===== config.mk =====
export PLATFORM = asap7
export DESIGN_NAME = uart_rx_core
export DESIGN_NICKNAME = d
export VERILOG_FILES = /design/src/rtl/uart_rx_core.sv
export SDC_FILE = /design/constraint.sdc
export NUM_CORES = 1
export LEC_CHECK = 0
export BUFFER_PORTS_ARGS = -buffer_cell BUFx2_ASAP7_75t_R
export CORE_AREA = 1 1 7.7 8.6
export CORNER = BC
export CTS_CLUSTER_SIZE = 8
export DETAILED_ROUTE_END_ITERATION = 16
export DIE_AREA = 0 0 8.7 9.6
export HOLD_SLACK_MARGIN = 8.0
export MAX_ROUTING_LAYER = M5
export PLACE_DENSITY = 0.87
export SLEW_MARGIN = 15
export SYNTH_ARGS = -nofsm -noshare
export SYNTH_HDL_FRONTEND = slang
export SYNTH_SLANG_ARGS = --single-unit

===== constraint.sdc =====
# times in ps, capacitances in fF
create_clock -name sclk -period 260 [get_ports sclk]
set_clock_uncertainty 20 [all_clocks]
set_input_delay 52 -clock sclk [delete_from_list [all_inputs] [get_ports sclk]]
set_output_delay 52 -clock sclk [all_outputs]
set_load 2 [all_outputs]

===== src/rtl/uart_rx_core.sv =====
// uart_rx_core: 8N1 UART receiver with mid-bit sampling; define UART_RX_STOP_CHECK_EN to sample and validate the stop bit.
module uart_rx_core #(
  parameter int BAUD_CNT_END = 56,
  parameter int BAUD_CNT_W = 16
) (
  input  logic       sclk,
  input  logic       s_rst,
  input  logic       rs232_rx,
  output logic [7:0] rx_data,
  output logic       po_flag
);
`ifdef UART_RX_STOP_CHECK_EN
  localparam logic [3:0] LAST_BIT = 4'd9;
`else
  localparam logic [3:0] LAST_BIT = 4'd8;
`endif
  localparam logic [BAUD_CNT_W-1:0] MID = BAUD_CNT_W'(BAUD_CNT_END / 2 - 1);
  localparam logic [BAUD_CNT_W-1:0] WRAP = BAUD_CNT_W'(BAUD_CNT_END - 1);
  typedef enum logic {IDLE, BUSY} state_t;
  state_t state, state_nxt;
  logic r1, r2, r3;
  logic [BAUD_CNT_W-1:0] baud_cnt;
  logic [3:0] bit_cnt;
  logic [7:0] shift;
  logic rx_flag, bit_flag, fall, ok, done;
  assign rx_flag = state == BUSY;
  assign fall = r3 & ~r2;
  assign bit_flag = rx_flag & (baud_cnt == MID);
`ifdef UART_RX_STOP_CHECK_EN
  assign ok = r2;
`else
  assign ok = 1'b1;
`endif
  always_comb begin
    state_nxt = state;
    if (!rx_flag && fall) state_nxt = BUSY;
    else if (bit_flag && ((bit_cnt == 4'd0 && r2) || bit_cnt == LAST_BIT)) state_nxt = IDLE;
  end
  // done delays the output by one cycle so rx_data and po_flag update together
  always_ff @(posedge sclk) begin
    if (s_rst) begin
      {r3, r2, r1} <= 3'b111;
      state <= IDLE;
      baud_cnt <= '0;
      bit_cnt <= '0;
      shift <= '0;
      done <= 1'b0;
      rx_data <= '0;
      po_flag <= 1'b0;
    end else begin
      {r3, r2, r1} <= {r2, r1, rs232_rx};
      state <= state_nxt;
      baud_cnt <= (!rx_flag || baud_cnt == WRAP) ? '0 : baud_cnt + 1'b1;
      bit_cnt <= !rx_flag ? '0 : bit_cnt + 4'(bit_flag);
      if (bit_flag && bit_cnt != 4'd0 && bit_cnt <= 4'd8) shift[3'(bit_cnt - 4'd1)] <= r2;
      done <= bit_flag && bit_cnt == LAST_BIT && ok;
      po_flag <= done;
      if (done) rx_data <= shift;
    end
  end
endmodule


==> impl_metrics.py, run 1 <==
metrics = {
    "setup_path": {
        "path_max_fanout": 15,
        "r2r-end": "shift[3]$_SDFFE_PP0P_",
        "r2r_slack_ps": 31,
        "worstPathArrival_ps": 241,
        "crit_path_end_kind": "flop",
        "worstSetupPathType": "reg -> reg",
        "path_common_cell": "AND4x1",
        "crit_required_ps": 272,
        "worst_setup_path_start_kind": "flop",
        "r2r-start": "baud_cnt[7]$_SDFF_PP0_",
        "ff2ff_path_depth": 5,
        "crit_chain": "AND4x1 -> AND5x2 -> BUFx3 -> AND4x1 -> AO21x1",
        "worst_path_largest_cell_delay_ps": 52,
        "cpMaxStageDelayCell": "DFFHQNx1",
    },
    "global_route": {
        "grt_pass1_wl_um": 678,
        "grt_pass1_vias": 1676,
        "grt_overflow": 0,
        "grtUsageTotal_pct": 8.09,
        "grt_max_degree": 18,
    },
    "detailed_routing": {
        "drt-initial-drc-count": 49,
        "drt_drc_violations_left": 0,
        "final_antenna_net_count": 0,
        "vias_per_cell": 6.21,
        "vias": 1727,
        "wire_per_inst_um": 1.34,
        "routed_wl_um": 373,
        "dr.pass1.iters": 4,
    },
    "yosys": {
        "yosysSeqAreaShare_pct": 42.6,
        "syn_avg_cell_area_sq_um": 0.135,
        "yosysWarnings": 1,
        "synth_cell_types": 27,
        "ys_ff_latch": 42,
        "syn-num-nets": 216,
        "synth.cell_area_sq_um": 28.7,
        "synth_cells": 213,
    },
    "floorplan": {
        "dieWidth_um": 8.70,
        "ios": 12,
        "rows": 27,
        "core_sq_um": 48.4,
        "fp.dieH_um": 9.60,
        "fp.dieArea_sq_um": 83.5,
        "initial_utilization_pct": 59.3,
    },
    "min_path": {
        "min_from": "s_rst",
        "hold_path_class": "in -> reg",
        "hold_depth": 2,
        "worst_hold_path.endpoint": "po_flag$_SDFF_PP0_",
    },
    "placed_design": {
        "post_dp_cell_area_sq_um": 30.4,
        "dp_hpwl_um": 278,
        "place_congestion": 0.523,
        "port_buffers": 11,
        "dp_cells": 269,
    },
    "layout": {
        "stdcell_count": 278,
        "final_core_util_pct": 64.5,
        "drive_above_1_share_pct": 28.6,
        "syn_to_final_growth_pct": 8.73,
        "final_area_sq_um": 31.2,
        "insertedDiodeCount": 0,
        "fin_nets": 226,
    },
    "pwr": {
        "power_frac_comb_pct": 2.1,
        "pwr-share-seq_pct": 61.8,
        "pwr-share-clk_pct": 36.1,
        "leakagePower_uw": 0.0188,
        "p_sw_share_pct": 21.1,
        "peakVddDrop_v": 0.00301,
        "p_per_area_nw_per_um2": 12700,
        "intPower_uw": 312,
        "switchingPower_uw": 83.6,
    },
    "clock_network": {
        "clockBufferDepth": 2,
        "clockRootBuffer": "BUFx2",
        "clkTransAtPathRegs_ps": 27,
        "cts_tree": "done",
        "cts_setup_buffers": 0,
        "clock_latency_ps": 40,
        "cts.sinks": 42,
        "htreeDepth": 2,
        "numCtsBuffers": 5,
        "cts-resized-gates": 0,
    },
    "sta": {
        "fin_tns_setup_ps": 0,
        "post-route-period-util_pct": 88.1,
        "rsz0062_at_grt": "false",
        "fin_hold_ws_ps": 10.5,
        "slew_violations": 0,
        "setup_viol": 0,
        "slew_headroom_pct": 68.1,
        "fmax_mhz": 4360,
        "hold_violations": 0,
        "final.min_clock_period_ps": 229,
        "worst_pin_slew_ps": 102,
    },
    "status": {
        "outcome": "completed",
    },
    "run": {
        "cap_violations": 0,
    },
}
## cell usage after synthesis, drive strengths merged
| cell type | n | share of area [%] |
|---|---|---|
| AND2 | 13 | 4.0 |
| AND3 | 15 | 4.6 |
| AND4 | 9 | 3.2 |
| AND5 | 9 | 4.3 |
| AO21 | 7 | 2.2 |
| AO31 | 1 | 0.81 |
| AOI21 | 1 | 0.41 |
| AOI211 | 1 | 0.61 |
| BUF | 13 | 3.8 |
| DFFHQN | 42 | 43 |
| INV | 25 | 3.8 |
| NAND2 | 15 | 4.6 |
| NAND3 | 10 | 5.6 |
| NOR2 | 11 | 3.4 |
| NOR3 | 1 | 0.56 |
| OA211 | 12 | 4.9 |
| OAI21 | 7 | 2.8 |
| OR2 | 6 | 1.8 |
| OR3 | 5 | 1.5 |
| OR4 | 4 | 1.4 |
| OR5 | 1 | 0.41 |
| XOR2 | 5 | 2.8 |
## cells by family (layout without fill, tap and decap cells)
kind of cell | count (synthesis) | in the layout | share of synthesized area (%)
buffers and inverters | 38 | 49 | 7.56
DFF | 42 | 42 | 42.6
and+or+nand+nor | 99 | 99 | 35.2
AOI/OAI and AO/OA | 29 | 29 | 11.8
xor gates and xnor gates | 5 | 5 | 2.79
## layer usage
layer | global-route usage [%] | routed length [um] | vias to the layer above
M7 | - | 0 | -
M6 | - | 0 | 0
M5 | 2.17 | 9 | 0
M2 | 12.6 | 149 | 919
M4 | 1.91 | 17 | 10
M3 | 13.3 | 197 | 48
M1 | - | - | 750
## worst max path at each step
stage | startpoint | end | slack (ps)
2_1_floorplan | baud_cnt[0]$_SDFF_PP0_ | baud_cnt[9]$_SDFF_PP0_ | 53
3_3_place_gp | baud_cnt[7]$_SDFF_PP0_ | bit_cnt[2]$_SDFF_PP0_ | 35
3_5_place_dp | baud_cnt[7]$_SDFF_PP0_ | shift[4]$_SDFFE_PP0P_ | 32
4_1_cts | baud_cnt[7]$_SDFF_PP0_ | shift[4]$_SDFFE_PP0P_ | 32
5_1_grt | baud_cnt[7]$_SDFF_PP0_ | shift[4]$_SDFFE_PP0P_ | 27
6_report | baud_cnt[7]$_SDFF_PP0_ | shift[3]$_SDFFE_PP0P_ | 31
## metrics by stage
step                      power (uW)  setup WS (ps)
after floorplan                  261           53.2
after global placement           262           35.3
after detailed placement         263           32.3
after CTS                        398           32.5
after global routing             403           26.7
final                            396           30.9
## sequential cells by signal (all words and copies together) (netlist names)
register / cells
r3: 1
r2: 1
r1: 1
shift: 8
po_flag: 1
done: 1
bit_cnt: 4
rx_data: 8
rx_flag: 1
baud_cnt: 16
## placed cells by master (no fill, tap or decap), drive strengths merged
cell and count:
NAND2 15, OR4 4, OAI21 7, AND4 9
NOR3 1, NOR2 11, AND5 9, AO31 1
INV 25, AND3 15, AND2 13, OR3 5
XOR2 5, AOI211 1, OR5 1, OR2 6
AO21 7, AOI21 1, BUF 24, NAND3 10
OA211 12, DFFHQN 42
## cell type report
class | count | area, sq um
sequential | 42 | 12.2
inverter | 25 | 1.09
clock buffer | 8 | 0.787
timing repair buffer | 16 | 1.22
fill | 247 | 17.2
multi-input combinational | 133 | 14.3
tap | 54 | 1.57
## power groups by stage
stage               registers, uW  logic [uW]  clock network [uW]
finish                        245        8.28                 143
global route                  245        8.79                 150
CTS                           245        8.31                 145
detailed placement            255        8.00                   0
global placement              254        7.95                   0
floorplan                     254        7.49                   0
## worst max-delay path, delay by kind of cell (launching register included)
family	cells	cell delay, ps
AO/OA/AOI/OAI	1	12
buffers and inverters	1	31
AND/OR/NAND/NOR	3	102
flip-flops	1	52
## repair_timing
item / 4_1_cts / 5_1_grt
hold endpoints to repair: 1 / 0
setup endpoints to repair: 0 / 0
hold buffers: 1 / 0
Note: power is estimated with default switching activity, not from simulation.
==> run 2, diff against run 1 <==
--- a/config.mk
+++ b/config.mk
@@ -11,9 +11,10 @@
 export CTS_CLUSTER_SIZE = 8
 export DETAILED_ROUTE_END_ITERATION = 16
 export DIE_AREA = 0 0 8.7 9.6
+export GPL_TIMING_DRIVEN = 0
 export HOLD_SLACK_MARGIN = 8.0
 export MAX_ROUTING_LAYER = M5
-export PLACE_DENSITY = 0.87
+export PLACE_DENSITY = 0.79
 export SLEW_MARGIN = 15
 export SYNTH_ARGS = -nofsm -noshare
 export SYNTH_HDL_FRONTEND = slang
==> run 2 against run 1 <==
Against the previous run: register-to-register slack better by 17 ps; sequential power about the same; core utilization up 2.1 points; die area unchanged; critical path type unchanged; largest power group unchanged; power up 9.1%; clock power up 24%; routed wire length up 4.0%; global-route usage up 0.27 points; critical endpoint is now baud_cnt[9]$_SDFF_PP0_; cell count up 3.6%; worst setup slack better by 17 ps; first-iteration DRC count down 35%.
==> impl_metrics.py, run 2 (same netlist as run 1, synthesis figures left out) <==
metrics = {
    "clock_network": {
        "clkTransAtPathRegs_ps": 33,
        "cts.sinks": 42,
        "cts-resized-gates": 0,
        "numCtsBuffers": 5,
        "clockRootBuffer": "BUFx2",
        "clockBufferDepth": 2,
        "clock_latency_ps": 42,
        "htreeDepth": 2,
        "cts_tree": "done",
    },
    "floorplan": {
        "dieWidth_um": 8.70,
        "initial_utilization_pct": 59.3,
        "fp.dieH_um": 9.60,
        "core_sq_um": 48.4,
        "rows": 27,
        "ios": 12,
        "fp.dieArea_sq_um": 83.5,
    },
    "pwr": {
        "leakagePower_uw": 0.0199,
        "p_per_area_nw_per_um2": 13400,
        "peakVddDrop_v": 0.00361,
        "power.total_uw": 432,
    },
    "detailed_routing": {
        "wire_per_inst_um": 1.35,
        "dr.pass1.iters": 3,
        "vias_per_cell": 6.12,
        "drt_drc_violations_left": 0,
        "final_antenna_net_count": 0,
        "drt-initial-drc-count": 32,
        "vias": 1762,
        "routed_wl_um": 388,
    },
    "global_route": {
        "grt_pass1_wl_um": 686,
        "grt_max_degree": 16,
        "grtUsageTotal_pct": 8.36,
        "grt_pass1_vias": 1634,
        "grt_overflow": 0,
    },
    "placed_design": {
        "post_dp_cell_area_sq_um": 31.1,
        "place_ws_ps": 46.6,
        "place_congestion": 0.515,
        "dp_hpwl_um": 297,
        "port_buffers": 11,
    },
    "sta": {
        "fmax_mhz": 4700,
        "worst_pin_slew_ps": 52.1,
        "rsz0062_at_grt": "false",
        "setup_viol": 0,
        "slew_violations": 0,
        "post-route-period-util_pct": 81.8,
        "slew_headroom_pct": 83.7,
        "fin_tns_setup_ps": 0,
        "final.min_clock_period_ps": 213,
        "setup_slack_ps": 47.4,
        "hold_violations": 0,
    },
    "setup_path": {
        "cpMaxStageDelayCell": "DFFHQNx1",
        "worst_setup_path_start_kind": "flop",
        "crit_path_end_kind": "flop",
        "ff2ff_path_depth": 5,
        "r2r-start": "baud_cnt[0]$_SDFF_PP0_",
        "r2r-end": "baud_cnt[9]$_SDFF_PP0_",
        "path_max_fanout": 8,
        "crit_required_ps": 275,
        "worst_path_largest_cell_delay_ps": 56,
        "worstPathArrival_ps": 227,
        "critical_path_buf_inv_count": 1,
        "r2r_slack_ps": 47,
        "crit_chain": "OR5x1 -> BUFx3 -> OR4x1 -> XOR2x2 -> AND2x2",
        "critPathTopFamily": "simple AND/OR/NAND/NOR gates",
        "worstSetupPathType": "reg -> reg",
    },
    "layout": {
        "insertedDiodeCount": 0,
        "final_area_sq_um": 32.3,
        "layout_commonest_cell": "DFFHQNx1",
        "drive_above_1_share_pct": 31.6,
        "layout.cells.most_common_list": "42 x DFFHQNx1, 28 x BUFx2, 25 x INVx1",
        "fin_nets": 236,
        "syn_to_final_growth_pct": 12.3,
        "top_regs": "baud_cnt x16, rx_data x8, shift x8",
        "largest_reg_flops": 16,
        "max_flop_register": "baud_cnt",
    },
    "min_path": {
        "worst_hold_path.endpoint": "r1$_SDFF_PP1_",
        "hold_path_class": "in -> reg",
        "min_from": "rs232_rx",
        "hold_depth": 3,
    },
    "status": {
        "outcome": "completed",
    },
    "run": {
        "cap_violations": 0,
    },
}
==> run 2: cell count changes in the layout (fill, tap and decap cells not counted), sizes merged <==
cell  before  now
BUF       24   32
INV       25   27
==> run 2: layout make-up <==
| cell class | count | area, sq um |
|---|---|---|
| fill | 280 | 16.2 |
| multi-input combinational | 133 | 14.3 |
| sequential | 42 | 12.2 |
| tap | 54 | 1.57 |
| inverter | 25 | 1.09 |
| buffer | 13 | 1.08 |
| timing repair buffer | 13 | 0.948 |
| clock buffer | 6 | 0.802 |
| clock inverter | 2 | 0.219 |
==> run 2: stage by stage <==
stage,instances,utilization (%),hold WS [ps]
2_1_floorplan,213,-,10.4
3_3_place_gp,278,64.2,11.5
3_5_place_dp,278,64.2,11.2
4_1_cts,287,66.5,8.62
5_1_grt,288,66.6,9.71
6_report,288,66.6,12.3
==> run 2: worst register-to-register path: cells and delay by family, from the launching register on <==
kind,cells,stage delay [ps]
xor gates and xnor gates,1,27
buffers and inverters,1,19
DFF,1,56
and+or+nand+nor,3,83
==> run 2: worst max path at each step <==
| stage | start | end | slack (ps) | cells after the start |
|---|---|---|---|---|
| after global placement | baud_cnt[0]$_SDFF_PP0_ | baud_cnt[9]$_SDFF_PP0_ | 47 | 5 |
| after CTS | baud_cnt[0]$_SDFF_PP0_ | baud_cnt[13]$_SDFF_PP0_ | 48 | 5 |
| after detailed placement | baud_cnt[0]$_SDFF_PP0_ | baud_cnt[9]$_SDFF_PP0_ | 47 | 5 |
| after global routing | baud_cnt[0]$_SDFF_PP0_ | baud_cnt[9]$_SDFF_PP0_ | 42 | 5 |
| final | baud_cnt[0]$_SDFF_PP0_ | baud_cnt[9]$_SDFF_PP0_ | 47 | 5 |
| after floorplan | baud_cnt[0]$_SDFF_PP0_ | baud_cnt[9]$_SDFF_PP0_ | 53 | 5 |
==> run 2: layer usage <==
| layer | share of wire [%] | wire (um) | GRT usage, % |
|---|---|---|---|
| M5 | 2.3 | 9 | 2.49 |
| M7 | 0 | 0 | - |
| M4 | 5.9 | 23 | 2.59 |
| M3 | 52 | 200 | 13.7 |
| M6 | 0 | 0 | - |
| M2 | 40 | 155 | 12.4 |
==> run 2: power breakdown <==
group / leakage, uW / switching, uW / internal (uW)
logic: 0.0123 / 6.19 / 3.69
clock network: 0.000853 / 92.3 / 85.0
registers: 0.00683 / 1.05 / 243
total: 0.0199 / 99.6 / 332
==> run 2: repair_timing <==
item,4_1_cts,5_1_grt
endpoints found under the hold margin,1,1
hold buffers,1,1
setup buffers,0,0
==> run 3, diff against run 2 <==
--- a/config.mk
+++ b/config.mk
@@ -6,15 +6,15 @@
 export NUM_CORES = 1
 export LEC_CHECK = 0
 export BUFFER_PORTS_ARGS = -buffer_cell BUFx2_ASAP7_75t_R
-export CORE_AREA = 1 1 7.7 8.6
+export CORE_AREA = 1 1 8.1 9
 export CORNER = BC
 export CTS_CLUSTER_SIZE = 8
 export DETAILED_ROUTE_END_ITERATION = 16
-export DIE_AREA = 0 0 8.7 9.6
+export DIE_AREA = 0 0 9.1 10
 export GPL_TIMING_DRIVEN = 0
 export HOLD_SLACK_MARGIN = 8.0
 export MAX_ROUTING_LAYER = M5
-export PLACE_DENSITY = 0.79
+export PLACE_DENSITY = 0.75
 export SLEW_MARGIN = 15
 export SYNTH_ARGS = -nofsm -noshare
 export SYNTH_HDL_FRONTEND = slang
==> constraint.sdc (replaced) <==
# times in ps, capacitances in fF
create_clock -name sclk -period 180 [get_ports sclk]
set_clock_uncertainty 20 [all_clocks]
set_input_delay 36 -clock sclk [delete_from_list [all_inputs] [get_ports sclk]]
set_output_delay 36 -clock sclk [all_outputs]
set_load 2 [all_outputs]
==> run 3 against run 2 <==
Against the previous run: critical path depth unchanged; register-to-register slack worse by 66 ps; critical endpoint is now baud_cnt[13]$_SDFF_PP0_; global-route usage up 0.28 points; sequential share of layout area shrank 3.6 points; first-iteration DRC count grew 84%; the flow now finishes with violations (negative setup slack).
==> impl_metrics.py, run 3 (same netlist as run 1, synthesis figures left out) <==
metrics = {
    "setup_path": {
        "crit_required_ps": 194,
        "crit_path_end_kind": "flop",
        "r2r-end": "baud_cnt[13]$_SDFF_PP0_",
        "critPathCapture": "baud_cnt[13]$_SDFF_PP0_",
        "path_max_fanout": 5,
        "ff2ff_path_depth": 5,
        "worstSetupPathType": "reg -> reg",
        "worstPathArrival_ps": 212,
        "cp-startpoint": "baud_cnt[0]$_SDFF_PP0_",
        "r2r-start": "baud_cnt[0]$_SDFF_PP0_",
        "worst_setup_path_start_kind": "flop",
        "r2r_slack_ps": -19,
    },
    "status": {
        "violations": "negative setup slack",
        "outcome": "finished, violations left",
    },
    "clock_network": {
        "numCtsBuffers": 5,
        "htreeDepth": 2,
        "clkTransAtPathRegs_ps": 28,
        "cts.sinks": 42,
        "cts_tree": "done",
        "clockBufferDepth": 2,
        "clock_latency_ps": 41,
        "clockRootBuffer": "BUFx2",
    },
    "layout": {
        "regArea_sq_um": 12.3,
        "layout.cells.most_common_list": "40 x DFFHQNx1, 27 x BUFx2, 24 x INVx1",
        "layout_commonest_cell": "DFFHQNx1",
        "multi_input_area_sq_um": 15.3,
        "largest_reg_flops": 16,
        "top_regs": "baud_cnt x16, rx_data x8, shift x8",
        "n_fill_cell": 266,
        "max_flop_register": "baud_cnt",
        "insertedDiodeCount": 0,
        "drive_above_1_share_pct": 41.0,
        "fin_nets": 258,
        "syn_to_final_growth_pct": 24.4,
    },
    "floorplan": {
        "dieWidth_um": 9.10,
        "core_sq_um": 55.4,
        "fp.dieH_um": 10,
        "rows": 29,
        "initial_utilization_pct": 51.9,
        "ios": 12,
        "fp.dieArea_sq_um": 91.0,
    },
    "placed_design": {
        "port_buffers": 11,
        "dp_hpwl_um": 300,
        "place_congestion": 0.512,
    },
    "pwr": {
        "p_per_area_nw_per_um2": 18200,
        "power.total_uw": 652,
        "peakVddDrop_v": 0.00489,
        "leakagePower_uw": 0.0243,
    },
    "global_route": {
        "grt_max_degree": 14,
        "grt_pass1_wl_um": 767,
        "grt_overflow": 0,
        "grt_pass1_vias": 1756,
        "grtUsageTotal_pct": 8.65,
    },
    "sta": {
        "hold_violations": 0,
        "setup_slack_ps": -18.6,
        "rsz0062_at_grt": "true",
        "post-route-period-util_pct": 110,
        "fin_tns_setup_ps": -270,
        "worst_pin_slew_ps": 52.6,
        "slew_headroom_pct": 83.6,
        "final.min_clock_period_ps": 199,
        "slew_violations": 0,
        "setup_viol": 27,
        "fmax_mhz": 5030,
    },
    "detailed_routing": {
        "drt-initial-drc-count": 59,
        "final_antenna_net_count": 0,
        "dr.pass1.iters": 2,
        "vias_per_cell": 6.10,
        "drt_drc_violations_left": 0,
        "wire_per_inst_um": 1.45,
        "routed_wl_um": 456,
        "vias": 1914,
    },
    "run": {
        "cap_violations": 0,
    },
    "min_path": {
        "hold_depth": 1,
        "hold_path_class": "reg -> reg",
    },
}
run 3: repair_timing:
item,CTS,global route
pin swaps,7,4
endpoints found under the setup margin,26,27
endpoints found under the hold margin,5,0
hold buffers,4,0
gates resized for setup,12,3
gates cloned,3,0
setup buffers,15,2
run 3: worst min path at each step:
stage | start | to | slack (ps)
2_1_floorplan | r1$_SDFF_PP1_ | r2$_SDFF_PP1_ | 10
3_3_place_gp | r1$_SDFF_PP1_ | r2$_SDFF_PP1_ | 11
3_5_place_dp | r1$_SDFF_PP1_ | r2$_SDFF_PP1_ | 11
4_1_cts | r1$_SDFF_PP1_ | r2$_SDFF_PP1_ | 10
5_1_grt | rs232_rx | r1$_SDFF_PP1_ | 10
6_report | r1$_SDFF_PP1_ | r2$_SDFF_PP1_ | 10
run 3: critical path, stage by stage (launching register included):
cell	delay, ps
DFFHQNx2	48
OR5x1	31
BUFx3	17
OR4x1	33
XOR2x2	28
AND2x2	14
run 3: stage by stage:
| step | setup slack, ps | cell area (sq um) | hold WS (ps) | instances | utilization, % |
|---|---|---|---|---|---|
| floorplan | -25.3 | 29.5 | 10.4 | 213 | - |
| global placement | -31.6 | 32.0 | 10.7 | 282 | 57.8 |
| detailed placement | -32.0 | 32.0 | 10.7 | 282 | 57.8 |
| CTS | -18.7 | 35.5 | 9.65 | 312 | 64.1 |
| global route | -20.9 | 35.7 | 9.53 | 314 | 64.5 |
| finish | -18.6 | 35.7 | 9.62 | 314 | 64.5 |
run 3: cell type report:
cell class,instances,share of cell area (%)
Multi-Input combinational cell,133,42.8
Tap cell,58,4.73
Buffer,13,3.63
Sequential cell,42,34.4
Clock buffer,8,3.22
Timing Repair Buffer,35,8.12
Inverter,25,3.10
run 3: power by group:
part / switching, uW / internal (uW)
logic: 10.5 / 7.97
registers: 1.10 / 351
clock network: 119 / 162
run 3: metal layers:
layer	global-route usage (%)	wire length, um	up-vias
M1	-	-	814
M7	-	0	-
M3	13.9	230	67
M6	-	0	0
M2	14.3	186	1023
M4	2.50	33	10
M5	1.46	6	0
